==> config.mk <==
export PLATFORM = asap7
export DESIGN_NAME = alu_driver
export DESIGN_NICKNAME = d
export VERILOG_FILES = /design/src/rtl/alu_driver.sv
export SDC_FILE = /design/constraint.sdc
export NUM_CORES = 1
export LEC_CHECK = 0
export ABC_AREA = 1
export ABC_CLOCK_PERIOD_IN_PS = 241
export BUFFER_PORTS_ARGS = -buffer_cell BUFx2_ASAP7_75t_R
export CORE_ASPECT_RATIO = 0.8
export CORE_UTILIZATION = 50
export CORNER = BC
export CTS_BUF_LIST = BUFx16f_ASAP7_75t_R
export DETAILED_ROUTE_END_ITERATION = 10
export PLACE_DENSITY_LB_ADDON = 0.25
export SLEW_MARGIN = 10
export SYNTH_ARGS = -nofsm -noshare
export SYNTH_HDL_FRONTEND = slang
export SYNTH_SLANG_ARGS = --single-unit
==> constraint.sdc <==
# times in ps, capacitances in fF
create_clock -name clk -period 241 [get_ports clk]
set_clock_uncertainty 10 [all_clocks]
set_input_delay 36.15 -clock clk [delete_from_list [all_inputs] [get_ports clk]]
set_output_delay 36.15 -clock clk [all_outputs]
set_load 5 [all_outputs]
==> src/rtl/alu_driver.sv <==
`default_nettype none
// ============================================================================
// alu_driver : sequences one host request into an operand-serial ALU and
//              returns the result (or a timeout abort) to the host.
// Rev 1.0
// ============================================================================
module alu_driver #(
  parameter int HOLD    = 2,
  parameter int TIMEOUT = 64
) (
  input  logic        clk,
  input  logic        rst,
  input  logic        req_valid,
  output logic        req_ready,
  input  logic [1:0]  req_op,
  input  logic [7:0]  req_a,
  input  logic [7:0]  req_b,
  output logic        alu_start,
  output logic [1:0]  alu_op,
  output logic [7:0]  alu_inbus,
  input  logic [15:0] alu_outbus,
  input  logic        alu_done,
  output logic        rsp_valid,
  input  logic        rsp_ready,
  output logic [15:0] rsp_result,
  output logic        rsp_timeout,
  output logic [7:0]  op_count
);

  typedef enum logic [2:0] {
    S_IDLE   = 3'd0,
    S_LOAD_A = 3'd1,
    S_LOAD_B = 3'd2,
    S_WAIT   = 3'd3,
    S_RESP   = 3'd4
  } state_t;

  localparam logic [3:0]  c_hold_last    = 4'(HOLD - 1);
  localparam logic [15:0] c_timeout_last = 16'(TIMEOUT - 1);

  state_t      state_q, state_d;
  logic [3:0]  hold_cnt_q, hold_cnt_d;
  logic [15:0] wait_cnt_q, wait_cnt_d;
  logic [1:0]  op_q, op_d;
  logic [7:0]  a_q, a_d;
  logic [7:0]  b_q, b_d;
  logic        req_ready_q, req_ready_d;
  logic        alu_start_q, alu_start_d;
  logic [1:0]  alu_op_q, alu_op_d;
  logic [7:0]  alu_inbus_q, alu_inbus_d;
  logic        rsp_valid_q, rsp_valid_d;
  logic [15:0] rsp_result_q, rsp_result_d;
  logic        rsp_timeout_q, rsp_timeout_d;
  logic [7:0]  op_count_q, op_count_d;

  always_comb begin
    state_d       = state_q;
    hold_cnt_d    = hold_cnt_q;
    wait_cnt_d    = wait_cnt_q;
    op_d          = op_q;
    a_d           = a_q;
    b_d           = b_q;
    rsp_result_d  = rsp_result_q;
    rsp_timeout_d = rsp_timeout_q;
    op_count_d    = op_count_q;

    case (state_q)
      S_IDLE: begin
        // req_ready_q is low for the first cycle after reset, so gate on it
        if (req_valid && req_ready_q) begin
          op_d       = req_op;
          a_d        = req_a;
          b_d        = req_b;
          hold_cnt_d = 4'd0;
          state_d    = S_LOAD_A;
        end
      end
      S_LOAD_A: begin
        if (hold_cnt_q == c_hold_last) begin
          hold_cnt_d = 4'd0;
          state_d    = S_LOAD_B;
        end else begin
          hold_cnt_d = hold_cnt_q + 4'd1;
        end
      end
      S_LOAD_B: begin
        if (hold_cnt_q == c_hold_last) begin
          hold_cnt_d = 4'd0;
          wait_cnt_d = 16'd0;
          state_d    = S_WAIT;
        end else begin
          hold_cnt_d = hold_cnt_q + 4'd1;
        end
      end
      S_WAIT: begin
        // done on the last counted cycle takes priority over the timeout
        if (alu_done) begin
          rsp_result_d  = alu_outbus;
          rsp_timeout_d = 1'b0;
          op_count_d    = op_count_q + 8'd1;
          state_d       = S_RESP;
        end else if (wait_cnt_q == c_timeout_last) begin
          rsp_result_d  = 16'd0;
          rsp_timeout_d = 1'b1;
          state_d       = S_RESP;
        end else begin
          wait_cnt_d = wait_cnt_q + 16'd1;
        end
      end
      S_RESP: begin
        if (rsp_ready) begin
          state_d = S_IDLE;
        end
      end
      default: state_d = S_IDLE;
    endcase

    // Outputs are registered images of the state being entered
    req_ready_d = (state_d == S_IDLE);
    alu_start_d = (state_d == S_LOAD_A);
    rsp_valid_d = (state_d == S_RESP);
    alu_op_d    = 2'd0;
    alu_inbus_d = 8'd0;
    if (state_d == S_LOAD_A) begin
      alu_op_d    = op_d;
      alu_inbus_d = a_d;
    end else if (state_d == S_LOAD_B || state_d == S_WAIT) begin
      alu_op_d    = op_d;
      alu_inbus_d = b_d;
    end
  end

  always_ff @(posedge clk) begin
    if (!rst) begin
      state_q       <= S_IDLE;
      hold_cnt_q    <= 4'd0;
      wait_cnt_q    <= 16'd0;
      op_q          <= 2'd0;
      a_q           <= 8'd0;
      b_q           <= 8'd0;
      req_ready_q   <= 1'b0;
      alu_start_q   <= 1'b0;
      alu_op_q      <= 2'd0;
      alu_inbus_q   <= 8'd0;
      rsp_valid_q   <= 1'b0;
      rsp_result_q  <= 16'd0;
      rsp_timeout_q <= 1'b0;
      op_count_q    <= 8'd0;
    end else begin
      state_q       <= state_d;
      hold_cnt_q    <= hold_cnt_d;
      wait_cnt_q    <= wait_cnt_d;
      op_q          <= op_d;
      a_q           <= a_d;
      b_q           <= b_d;
      req_ready_q   <= req_ready_d;
      alu_start_q   <= alu_start_d;
      alu_op_q      <= alu_op_d;
      alu_inbus_q   <= alu_inbus_d;
      rsp_valid_q   <= rsp_valid_d;
      rsp_result_q  <= rsp_result_d;
      rsp_timeout_q <= rsp_timeout_d;
      op_count_q    <= op_count_d;
    end
  end

  assign req_ready   = req_ready_q;
  assign alu_start   = alu_start_q;
  assign alu_op      = alu_op_q;
  assign alu_inbus   = alu_inbus_q;
  assign rsp_valid   = rsp_valid_q;
  assign rsp_result  = rsp_result_q;
  assign rsp_timeout = rsp_timeout_q;
  assign op_count    = op_count_q;

endmodule
`default_nettype wire

======== Word level (Yosys, flattened, before mapping) ========
Index checks and enable logic that the tools add are counted.
storage, ports and cells
  flip-flop bits (word level) ............. 79
  latch bits .............................. 0
  RAM bits ................................ 0
  memory bits (read-only) ................. 0
  memories kept ........................... 0
cells by class
  add/subtract/negate cells ............... 3
  multiply operators ...................... 0
  divide/modulo/power cells ............... 0
  order comparisons ....................... 0
  equal/unequal tests ..................... 14
  shift-type cells ........................ 0
  muxes and demuxes ....................... 28
  bitwise logic cells ..................... 0
  reductions and logical operators ........ 12
operator list
  cell                                             number
  two-way mux 16 bit                               5
  two-way mux 8 bit                                6
  one-hot mux 16 bit (2 select lines)              1
  two-way mux 3 bit                                6
  adder 16 x 1 -> 16 bit (second input constant)   1
  == test 16 x 6 -> 1 bit (second input constant)  1
  one-hot mux 3 bit (5 select lines)               1
  == test 3 x 2 -> 1 bit (second input constant)   4
  adder 8 x 1 -> 8 bit (second input constant)     1
  two-way mux 2 bit                                4
  two-way mux 4 bit                                2
  != test 2 bit (second input constant)            4
  one-hot mux 4 bit (2 select lines)               1
  == test 3 x 1 -> 1 bit (second input constant)   2
  == test 3 bit (second input constant)            2
  zero test 3 bit                                  2
  AND reduction 2 bit                              3
  nonzero test 2 bit                               3
  adder 4 x 1 -> 4 bit (second input constant)     1
  == test 4 x 1 -> 1 bit (second input constant)   1
  AND reduction 4 bit                              1
  two-way mux 1 bit                                2
  OR reduction 2 bit                               1
  logical AND 1 bit                                1
  logical OR 1 bit                                 1

======== Longest topological paths before layout ========
Gate-level depths: netlist (run 1).
  depth in word-level cells ............... 8
  depth in mapped cells ................... 10
  depth with buffers taken out ............ 9

======== Worst setup path before layout (run 1) ========
OpenSTA, ideal clock, no wires.
  path type ............................... reg-to-reg
  start point ............................. reg state_q[1]
  end point ............................... reg wait_cnt_q[0]
  library setup time ...................... 15.2 ps
  data arrival time ....................... 194.2 ps
  required time ........................... 215.8 ps
  setup slack ............................. 21.6 ps
  cell stages (with the launch flop) ...... 8
  buffers on the path ..................... 0
  clock period less this slack ............ 219.4 ps
  path through ............................ DFFHQNx1 > INVx4 > NAND2x2 > NOR2x2 > NAND2x2 > AOI21x1 > AOI21x1 > OA21x2
on the way
  longest elaborated chain between the ends .. 3
RTL lines
  element                                                        line  text
  from (decl)                                                    41    state_t state_q, state_d;
  from (signal assigned)                                         150   state_q <= state_d;
  == test 3 x 2 -> 1 bit                                         67    case (state_q)
  != test 2 bit (no line) or nonzero test 2 bit (tied branches)  n/a
  AND reduction 4 bit (no line)                                  n/a
  to (signal assigned)                                           152   wait_cnt_q <= wait_cnt_d;
  to (decl)                                                      43    logic [15:0] wait_cnt_q, wait_cnt_d;
Parallel ways exist; a longest one is shown, timed or not.
A chain may end at the register's enable or synchronous reset.

======== Final worst setup path (run 1) ========
  start point ............................. reg hold_cnt_q[0]
  end point ............................... reg wait_cnt_q[10]
on the way
  longest elaborated chain between the ends .. 3
RTL lines
  element                        line  text
  from (decl)                    42    logic [3:0] hold_cnt_q, hold_cnt_d;
  from (signal assigned)         151   hold_cnt_q <= hold_cnt_d;
  == test 4 x 1 -> 1 bit         87    if (hold_cnt_q == c_hold_last) begin
  != test 2 bit (no line)        n/a
  AND reduction 4 bit (no line)  n/a
Every way passes these cells.

==> results of run 1 <==
==> area by class of cell <==
type | count | area, µm²
clock buffer | 9 | 2.887
clock inverter | 7 | 0.6853
fill | 606 | 44.99
inverter | 74 | 3.353
multi-input combinational | 301 | 31.32
sequential | 78 | 22.74
tap | 70 | 2.041
timing repair buffer | 89 | 6.794
==> power groups by stage <==
stage	Sequential, mW	Combinational (mW)	Clock [mW]
2_1_floorplan	0.645	0.363	0
3_3_place_gp	0.653	0.419	0
3_5_place_dp	0.654	0.422	0
4_1_cts	0.642	0.423	0.574
5_1_grt	0.644	0.441	0.587
6_report	0.641	0.420	0.569
==> cell families after synthesis <==
| kind of cell | share of synthesized area |
|---|---|
| AO/OA/AOI/OAI | 0.2453 |
| AND/OR/NAND/NOR | 0.2637 |
| flip-flops | 0.3834 |
| XOR/XNOR | 0.01892 |
| buffers and inverters | 0.08872 |
==> sequential cells by signal, summed over array words and instances, names as in the netlist <==
register	count
state_q	3
alu_inbus	8
alu_op	2
b_q	8
req_ready	1
rsp_result	16
op_count	8
alu_start	1
wait_cnt_q	16
hold_cnt_q	4
a_q	8
rsp_timeout	1
op_q	2
==> metrics by stage <==
stage / std cells / utilization
finish: 628 / 0.6081
global route: 628 / 0.6081
CTS: 628 / 0.6081
detailed placement: 612 / 0.5770
global placement: 612 / 0.5770
floorplan: 473 / -
==> layer usage <==
layer  vias to the layer above  GRT usage
M1                        1665          -
M2                        2138     0.1863
M3                         181     0.1441
M4                          62    0.03098
M5                           0    0.03198
M6                           0          0
M7                           -          0
==> critical path: stages, from the launching register on <==
cell and delay (ps):
DFFHQNx1 53, INVx1 15, NAND2x1 12, NOR2x1 14, NAND2x1 13, AOI21x1 12, OAI21x1 38, BUFx6f 26
NAND3x1 8, AOI21x1 10
==> worst max path at each step <==
stage,start,end,slack (ps)
3_5_place_dp,wait_cnt_q[0]$_SDFFE_PN0P_,wait_cnt_q[7]$_SDFFE_PN0P_,11
3_3_place_gp,state_q[0]$_SDFF_PN0_,wait_cnt_q[0]$_SDFFE_PN0P_,15
4_1_cts,hold_cnt_q[0]$_SDFFE_PN0P_,wait_cnt_q[10]$_SDFFE_PN0P_,10
5_1_grt,hold_cnt_q[0]$_SDFFE_PN0P_,wait_cnt_q[10]$_SDFFE_PN0P_,0.2
6_report,hold_cnt_q[0]$_SDFFE_PN0P_,wait_cnt_q[10]$_SDFFE_PN0P_,10
2_1_floorplan,state_q[1]$_SDFF_PN0_,wait_cnt_q[0]$_SDFFE_PN0P_,22
==> cells in the final DEF, fill, tap and decap left out, drive strengths merged <==
cell,Yosys,routed
AND2,8,8
AND3,14,14
AND4,1,1
AO21,28,28
AO22,7,7
AOI21,47,47
AOI211,8,8
BUF,20,98
CKINVDC,0,1
DFFHQN,78,78
INV,74,80
NAND2,78,78
NAND3,7,7
NOR2,48,48
NOR3,2,2
OA21,25,25
OA211,4,4
OAI21,11,11
OR2,4,4
OR4,2,2
XNOR2,1,1
XOR2,6,6
==> impl_metrics.env, run 1 <==
export IMPL_outcome="finished, final reports clean"
export IMPL_die_h_um=11.74
export IMPL_p_int_mw=1.116
export IMPL_r2r_setup_slack_ps=10
export IMPL_clk_latency_ps=38
export IMPL_synth_largest_area_cell="DFFHQNx1"
export IMPL_min_to="rsp_result[3]$_SDFFE_PN0P_"
export IMPL_crit_fanout=11
export IMPL_final_max_slew_violation_count=0
export IMPL_p_per_area_nw_per_um2=23350
export IMPL_num_rows=35
export IMPL_ys_seq_elements=78
export IMPL_vias=4046
export IMPL_power_switching_uw=514.0
export IMPL_cts_hold_buf=0
export IMPL_grt_max_degree=35
export IMPL_antennaDiodeCount=0
export IMPL_core_region_area_um2=114.8
export IMPL_top_layer="M5"
export IMPL_synth_area_leaders="DFFHQNx1 38%, NAND2x1 11%, AOI21x1 9.2%"
export IMPL_cts_resized=0
export IMPL_avgRoutedWirePerCell_um=1.658
export IMPL_cts_root_buf="BUFx16f"
export IMPL_crit_path_end_kind="flop"
export IMPL_drive_gt1_frac=0.2957
export IMPL_synth_top_area_frac=0.3834
export IMPL_hold_depth=3
export IMPL_yosysUniqueCellTypes=29
export IMPL_drt_iter0_drc=54
export IMPL_die_area_um2=166.5
export IMPL_seq_power_share=0.393
export IMPL_timing_final_crit_share=0.9602
export IMPL_clkSinkCount=78
export IMPL_maxCapViolations=0
export IMPL_ioPinCount=77
export IMPL_clockBufferDepth=2
export IMPL_gr_usage_all_layers=0.07976
export IMPL_wirelength_um=1041
export IMPL_total_power_mw=1.630
export IMPL_fin_area_um2=69.82
export IMPL_hp_start="alu_outbus[3]"
export IMPL_port_buffers=76
export IMPL_path_class="flop to flop"
export IMPL_wl_m3_um=474
export IMPL_area_growth_pct=17.69
export IMPL_floorplan_initialDensity=0.5167
export IMPL_cp_start_kind="flop"
export IMPL_drt_m2_wl_um=429
export IMPL_ys_top_cells_by_count="78 x DFFHQNx1, 75 x NAND2x1, 71 x INVx1, 47 x AOI21x1, 43 x NOR2x1"
export IMPL_ant_nets=0
export IMPL_first_pass_iters=3
export IMPL_routabilityCongestion=0.5305
export IMPL_pwr_share_comb=0.258
export IMPL_fin_nets=592
export IMPL_setup_viol=0
export IMPL_synth_nets=512
export IMPL_layout_setup_ws_ps=9.582
export IMPL_leakage_nw=43.83
export IMPL_synth_async_sr_flop_share=0
export IMPL_irDropWorstVdd_v=0.008208
export IMPL_hold_viol=0
export IMPL_required_ps=254
export IMPL_htreeDepth=3
export IMPL_syn_area_per_cell_um2=0.1254
export IMPL_numCtsBuffers=9
export IMPL_tns_ps=0
export IMPL_m4_length_um=80
export IMPL_swShare=0.3153
export IMPL_whs_ps=4.527
export IMPL_synth_most_common_cell="DFFHQNx1"
export IMPL_clkTransAtPathRegs_ps=9
export IMPL_ys_flop_type="DFFHQNx1"
export IMPL_grt_ovfl_total=0
export IMPL_reg2regPathDepth=9
export IMPL_grt_first_pass_wirelength_um=1720
export IMPL_dp_hpwl_um=774.8
export IMPL_place_ws_ps=11.02
export IMPL_r2r_end="wait_cnt_q[10]$_SDFFE_PN0P_"
export IMPL_period_minus_slack_ps=231.4
export IMPL_cts_tree="built"
export IMPL_drt_drc_violations_left=0
export IMPL_viasPerCell=6.443
export IMPL_syn_inst=473
export IMPL_yosys_warnings=1
export IMPL_max_freq_ghz=4.321
export IMPL_clock_power_share=0.349
export IMPL_seq_area_frac_synth=0.3834
export IMPL_cts_setup_buffers=0
export IMPL_relSlewSlack=0.6771
export IMPL_grt_pass1_vias=3867
export IMPL_crit_arrival_ps=245
export IMPL_netlist_area_um2=59.33
export IMPL_placed_area_um2=66.25
export IMPL_rsz0062_at_grt="no"
export IMPL_timing_rr_start="hold_cnt_q[0]$_SDFFE_PN0P_"
export IMPL_worstMarginPinSlew_ps=103.3
export IMPL_hold_path_class="primary input to flop"
export IMPL_die_w_um=14.18
No activity file was read; power rests on OpenSTA's default activity.
==> run 2: changes to the inputs <==
Settings changed: MAX_ROUTING_LAYER set to M5.
==> run 2 against run 1 <==
Core utilization about the same; final cell count unchanged; clock power increased by 0.7%; setup slack improved by 2.1 ps; critical path type unchanged; power increased by 0.21%; clock-buffer cell count unchanged; critical path depth decreased by 1; critical endpoint unchanged; die area unchanged.
==> impl_metrics.env, run 2 (synthesized netlist as in run 1, its figures left out) <==
export IMPL_crit_fanout=10
export IMPL_hp_start="req_a[2]"
export IMPL_grt_max_degree=35
export IMPL_clkSinkCount=78
export IMPL_rsz0062_at_grt="no"
export IMPL_final_common_cell="DFFHQNx1"
export IMPL_first_pass_iters=4
export IMPL_floorplan_initialDensity=0.5167
export IMPL_core_region_area_um2=114.8
export IMPL_path_common_cell="AOI21x1"
export IMPL_crit_slowest_cell="DFFHQNx1"
export IMPL_max_freq_ghz=4.360
export IMPL_ioPinCount=77
export IMPL_cts_hold_buf=0
export IMPL_required_ps=261
export IMPL_routabilityCongestion=0.5893
export IMPL_fin_util=0.6084
export IMPL_clockBufferDepth=2
export IMPL_drive_gt1_frac=0.2939
export IMPL_crit_buf_inv=1
export IMPL_cts_root_buf="BUFx16f"
export IMPL_tns_ps=0
export IMPL_cp_start_kind="flop"
export IMPL_viasPerCell=6.406
export IMPL_multiInputGateArea_um2=31.32
export IMPL_crit_start="wait_cnt_q[0]$_SDFFE_PN0P_"
export IMPL_cts_tree="built"
export IMPL_whs_ps=4.478
export IMPL_timing_rr_start="wait_cnt_q[0]$_SDFFE_PN0P_"
export IMPL_critPathTopFamily="compound AO/OA/AOI/OAI gates"
export IMPL_timing_final_crit_share=0.9517
export IMPL_vias=4023
export IMPL_die_h_um=11.74
export IMPL_fin_nets=592
export IMPL_period_minus_slack_ps=229.4
export IMPL_clk_latency_ps=37
export IMPL_mostFrequentLayoutCells="78 x DFFHQNx1, 76 x BUFx2, 75 x NAND2x1"
export IMPL_worstMarginPinSlew_ps=103.3
export IMPL_crit_arrival_ps=250
export IMPL_numCtsBuffers=9
export IMPL_path_class="flop to flop"
export IMPL_maxCapViolations=0
export IMPL_grt_pass1_vias=3988
export IMPL_crit_path_end_kind="flop"
export IMPL_die_area_um2=166.5
export IMPL_antennaDiodeCount=0
export IMPL_hold_viol=0
export IMPL_drt_drc_violations_left=0
export IMPL_drt_m2_wl_um=436
export IMPL_drt_iter0_drc=63
export IMPL_gr_usage_all_layers=0.1060
export IMPL_crit_chain="NOR2x2, NAND2x2, BUFx3, NOR2x2, AOI21x1, AOI21x1, NAND2x1, AOI21x1"
export IMPL_cts_resized=0
export IMPL_irDropWorstVdd_v=0.007511
export IMPL_regArea_um2=22.74
export IMPL_m4_length_um=71
export IMPL_setup_viol=0
export IMPL_clkTransAtPathRegs_ps=10
export IMPL_grt_first_pass_wirelength_um=1757
export IMPL_cts_setup_buffers=0
export IMPL_num_rows=35
export IMPL_final_max_slew_violation_count=0
export IMPL_wirelength_um=1039
export IMPL_htreeDepth=3
export IMPL_wl_m3_um=473
export IMPL_cpPeakStageDelay_ps=49
export IMPL_relSlewSlack=0.6771
export IMPL_hold_path_class="primary input to flop"
export IMPL_ant_nets=0
export IMPL_grt_ovfl_total=0
export IMPL_leakage_nw=43.86
export IMPL_die_w_um=14.18
export IMPL_avgRoutedWirePerCell_um=1.654
export IMPL_dp_hpwl_um=781.8
export IMPL_area_growth_pct=17.74
export IMPL_port_buffers=76
export IMPL_p_per_area_nw_per_um2=23380
export IMPL_top_layer="M5"
export IMPL_outcome="finished, final reports clean"
export IMPL_fill_cells=594
-- run 2: cell types whose count changed in the layout (fill, tap and decap cells not counted) --
cell,delta
INVx1,+1
INVx6,+1
INVx3,-1
INVx2,-1
-- run 2: path summary, 6_finish.rpt --
kind / slack, ps / depth (start not counted) / to
hold reg to reg: 29 / 1 / b_q[5]$_SDFF_PN0_
setup reg to reg: 12 / 8 / wait_cnt_q[10]$_SDFFE_PN0P_
setup / recovery: 12 / 8 / wait_cnt_q[10]$_SDFFE_PN0P_
hold / removal: 4 / 2 / a_q[2]$_SDFF_PN0_
-- run 2: final cells by class --
cell class              count  area share
clock buffers               9     0.04133
clock inverters             7     0.01023
inverters                  74     0.04801
multi-input cells         301      0.4483
flip-flops and latches     78      0.3256
well taps                  70     0.02922
repair buffers             89     0.09727
-- run 2: per-layer routing --
| metal | vias to the layer above | track usage |
|---|---|---|
| M1 | 1665 | - |
| M2 | 2102 | 0.1865 |
| M3 | 191 | 0.1523 |
| M4 | 65 | 0.02832 |
| M5 | 0 | 0.03249 |
| M6 | 0 | - |
| M7 | - | - |
-- run 2: metrics by stage --
step / power (mW) / setup WS (ps) / std cells / cell area [µm²]
after floorplan: 1.008 / 21.60 / 473 / 59.33
after global placement: 1.073 / 15.25 / 612 / 66.25
after detailed placement: 1.076 / 11.46 / 612 / 66.25
after CTS: 1.645 / 11.73 / 628 / 69.85
after global routing: 1.680 / 1.963 / 628 / 69.85
final: 1.633 / 11.64 / 628 / 69.85
-- run 2: report_power, final --
group	leakage [nW]	internal (mW)	switching [mW]
logic	27.8	0.164	0.256
clock network	3.27	0.353	0.221
registers	12.8	0.601	0.0398
==> run 3: changes to the inputs <==
Settings changed: CORE_UTILIZATION 50 to 30, SETUP_SLACK_MARGIN set to 40.0.
==> run 3 against run 2 <==
Non-clock buffer count rose by 30; global-route usage fell by 3.3 points; first-iteration DRC count fell by 33%; sequential share of layout area fell by 2.2 points.
==> impl_metrics.env, run 3 (synthesized netlist as in run 1, its figures left out) <==
export IMPL_outcome="finished, final reports clean"
export IMPL_hold_viol=0
export IMPL_gr_usage_all_layers=0.07301
export IMPL_numCtsBuffers=9
export IMPL_ant_nets=0
export IMPL_clock_power_share=0.379
export IMPL_clkSinkCount=78
export IMPL_mostFrequentLayoutCells="76 x BUFx2, 70 x NAND2x1, 70 x DFFHQNx1"
export IMPL_p_int_mw=1.281
export IMPL_grt_first_pass_wirelength_um=1873
export IMPL_relSlewSlack=0.7192
export IMPL_grt_pass1_vias=3939
export IMPL_period_minus_slack_ps=200.1
export IMPL_drt_m2_wl_um=563
export IMPL_required_ps=255
export IMPL_maxCapViolations=0
export IMPL_port_buffers=76
export IMPL_floorplan_initialDensity=0.3050
export IMPL_leakage_nw=50.56
export IMPL_crit_arrival_ps=215
export IMPL_max_freq_ghz=4.997
export IMPL_tns_ps=0
export IMPL_p_per_area_nw_per_um2=24450
export IMPL_crit_chain="BUFx6f, NOR2x2, NAND2x2, NAND2x1, AOI21x1, OAI21x1, BUFx6f, OR2x2, AOI21x1"
export IMPL_first_pass_iters=5
export IMPL_rsz0062_at_grt="yes"
export IMPL_die_area_um2=258.4
export IMPL_worstMarginPinSlew_ps=89.87
export IMPL_crit_fanout=8
export IMPL_path_class="flop to flop"
export IMPL_htreeDepth=3
export IMPL_clockBufferDepth=2
export IMPL_dp_hpwl_um=835.1
export IMPL_wirelength_um=1192
export IMPL_critPathTopFamily="flip-flops"
export IMPL_pwr_share_comb=0.274
export IMPL_swShare=0.3029
export IMPL_layout_setup_ws_ps=40.86
export IMPL_drt_drc_violations_left=0
export IMPL_routabilityCongestion=0.5797
export IMPL_setup_viol=0
export IMPL_cp_start_kind="flop"
export IMPL_drt_iter0_drc=42
export IMPL_cts_root_buf="BUFx16f"
export IMPL_avgRoutedWirePerCell_um=1.753
export IMPL_core_region_area_um2=194.5
export IMPL_place_ws_ps=7.441
export IMPL_crit_slowest_cell="DFFHQNx2"
export IMPL_wl_m3_um=521
export IMPL_grt_max_degree=28
export IMPL_die_w_um=17.72
export IMPL_drive_gt1_frac=0.3759
export IMPL_final_common_cell="BUFx2"
export IMPL_clkTransAtPathRegs_ps=10
export IMPL_cpPeakStageDelay_ps=53
export IMPL_crit_buf_inv=2
export IMPL_num_rows=46
export IMPL_viasPerCell=5.991
export IMPL_crit_path_end_kind="flop"
export IMPL_grt_ovfl_total=0
export IMPL_seq_power_share=0.347
export IMPL_die_h_um=14.58
export IMPL_power_switching_uw=556.8
export IMPL_vias=4074
export IMPL_cts_hold_buf=0
export IMPL_irDropWorstVdd_v=0.006557
export IMPL_final_max_slew_violation_count=0
export IMPL_area_growth_pct=26.74
export IMPL_antennaDiodeCount=0
export IMPL_ioPinCount=77
export IMPL_fin_nets=622
export IMPL_hold_path_class="primary input to flop"
export IMPL_cts_tree="built"
export IMPL_m4_length_um=78
export IMPL_clk_latency_ps=39
export IMPL_timing_final_crit_share=0.8304
## run 3: area by class of cell
| cell class | instances | area, µm² |
|---|---|---|
| inverters | 74 | 3.441 |
| clock buffers | 12 | 3.849 |
| multi-input cells | 301 | 31.80 |
| flip-flops and latches | 78 | 22.86 |
| repair buffers | 119 | 10.00 |
| clock inverters | 4 | 0.5540 |
| fillers | 941 | 119.3 |
| well taps | 92 | 2.683 |
## run 3: worst paths after layout
path	from	endpoint	slack (ps)	depth (start not counted)
worst max-delay path	state_q[0]$_SDFF_PN0_	wait_cnt_q[3]$_SDFFE_PN0P_	41	9
worst min-delay path	req_a[0]	a_q[0]$_SDFF_PN0_	3	2
worst min register to register	b_q[0]$_SDFF_PN0_	b_q[0]$_SDFF_PN0_	29	1
worst max register to register	state_q[0]$_SDFF_PN0_	wait_cnt_q[3]$_SDFFE_PN0P_	41	9
## run 3: repair_timing
item                       in CTS  in global routing
setup endpoints to repair      58                 26
gates resized for setup         7                 22
pin swaps                       5                 10
setup buffers                  17                 15
cloned                          0                  1
## run 3: worst reg2reg max path, stage by stage, from the launching register on
cell	delay (ps)
DFFHQNx2	53
BUFx6f	18
NOR2x2	11
NAND2x2	12
NAND2x1	8
AOI21x1	12
OAI21x1	14
BUFx6f	20
OR2x2	20
AOI21x1	8
## run 3: power by group through the flow
| stage | Sequential, mW | Combinational (mW) | Clock, mW |
|---|---|---|---|
| 2_1_floorplan | 0.645 | 0.364 | 0 |
| 3_3_place_gp | 0.656 | 0.418 | 0 |
| 3_5_place_dp | 0.657 | 0.419 | 0 |
| 4_1_cts | 0.640 | 0.457 | 0.703 |
| 5_1_grt | 0.640 | 0.530 | 0.720 |
| 6_report | 0.638 | 0.504 | 0.697 |
## run 3: per-stage QoR
step	utilization	hold slack, ps	instances	area, µm²	power [mW]
after floorplan	-	27.76	473	59.44	1.009
after global placement	0.3433	28.94	631	66.78	1.074
after detailed placement	0.3433	28.93	631	66.78	1.076
after CTS	0.3755	1.457	664	73.03	1.799
after global routing	0.3866	1.706	680	75.19	1.890
final	0.3866	2.965	680	75.19	1.838
## run 3: per-layer routing
layer	vias up	GRT usage	part of all wire
M6	0	-	0
M1	1725	-	-
M3	137	0.09799	0.44
M5	0	0.01591	0.023
M4	27	0.02369	0.065
M2	2185	0.1382	0.47
M7	-	-	0
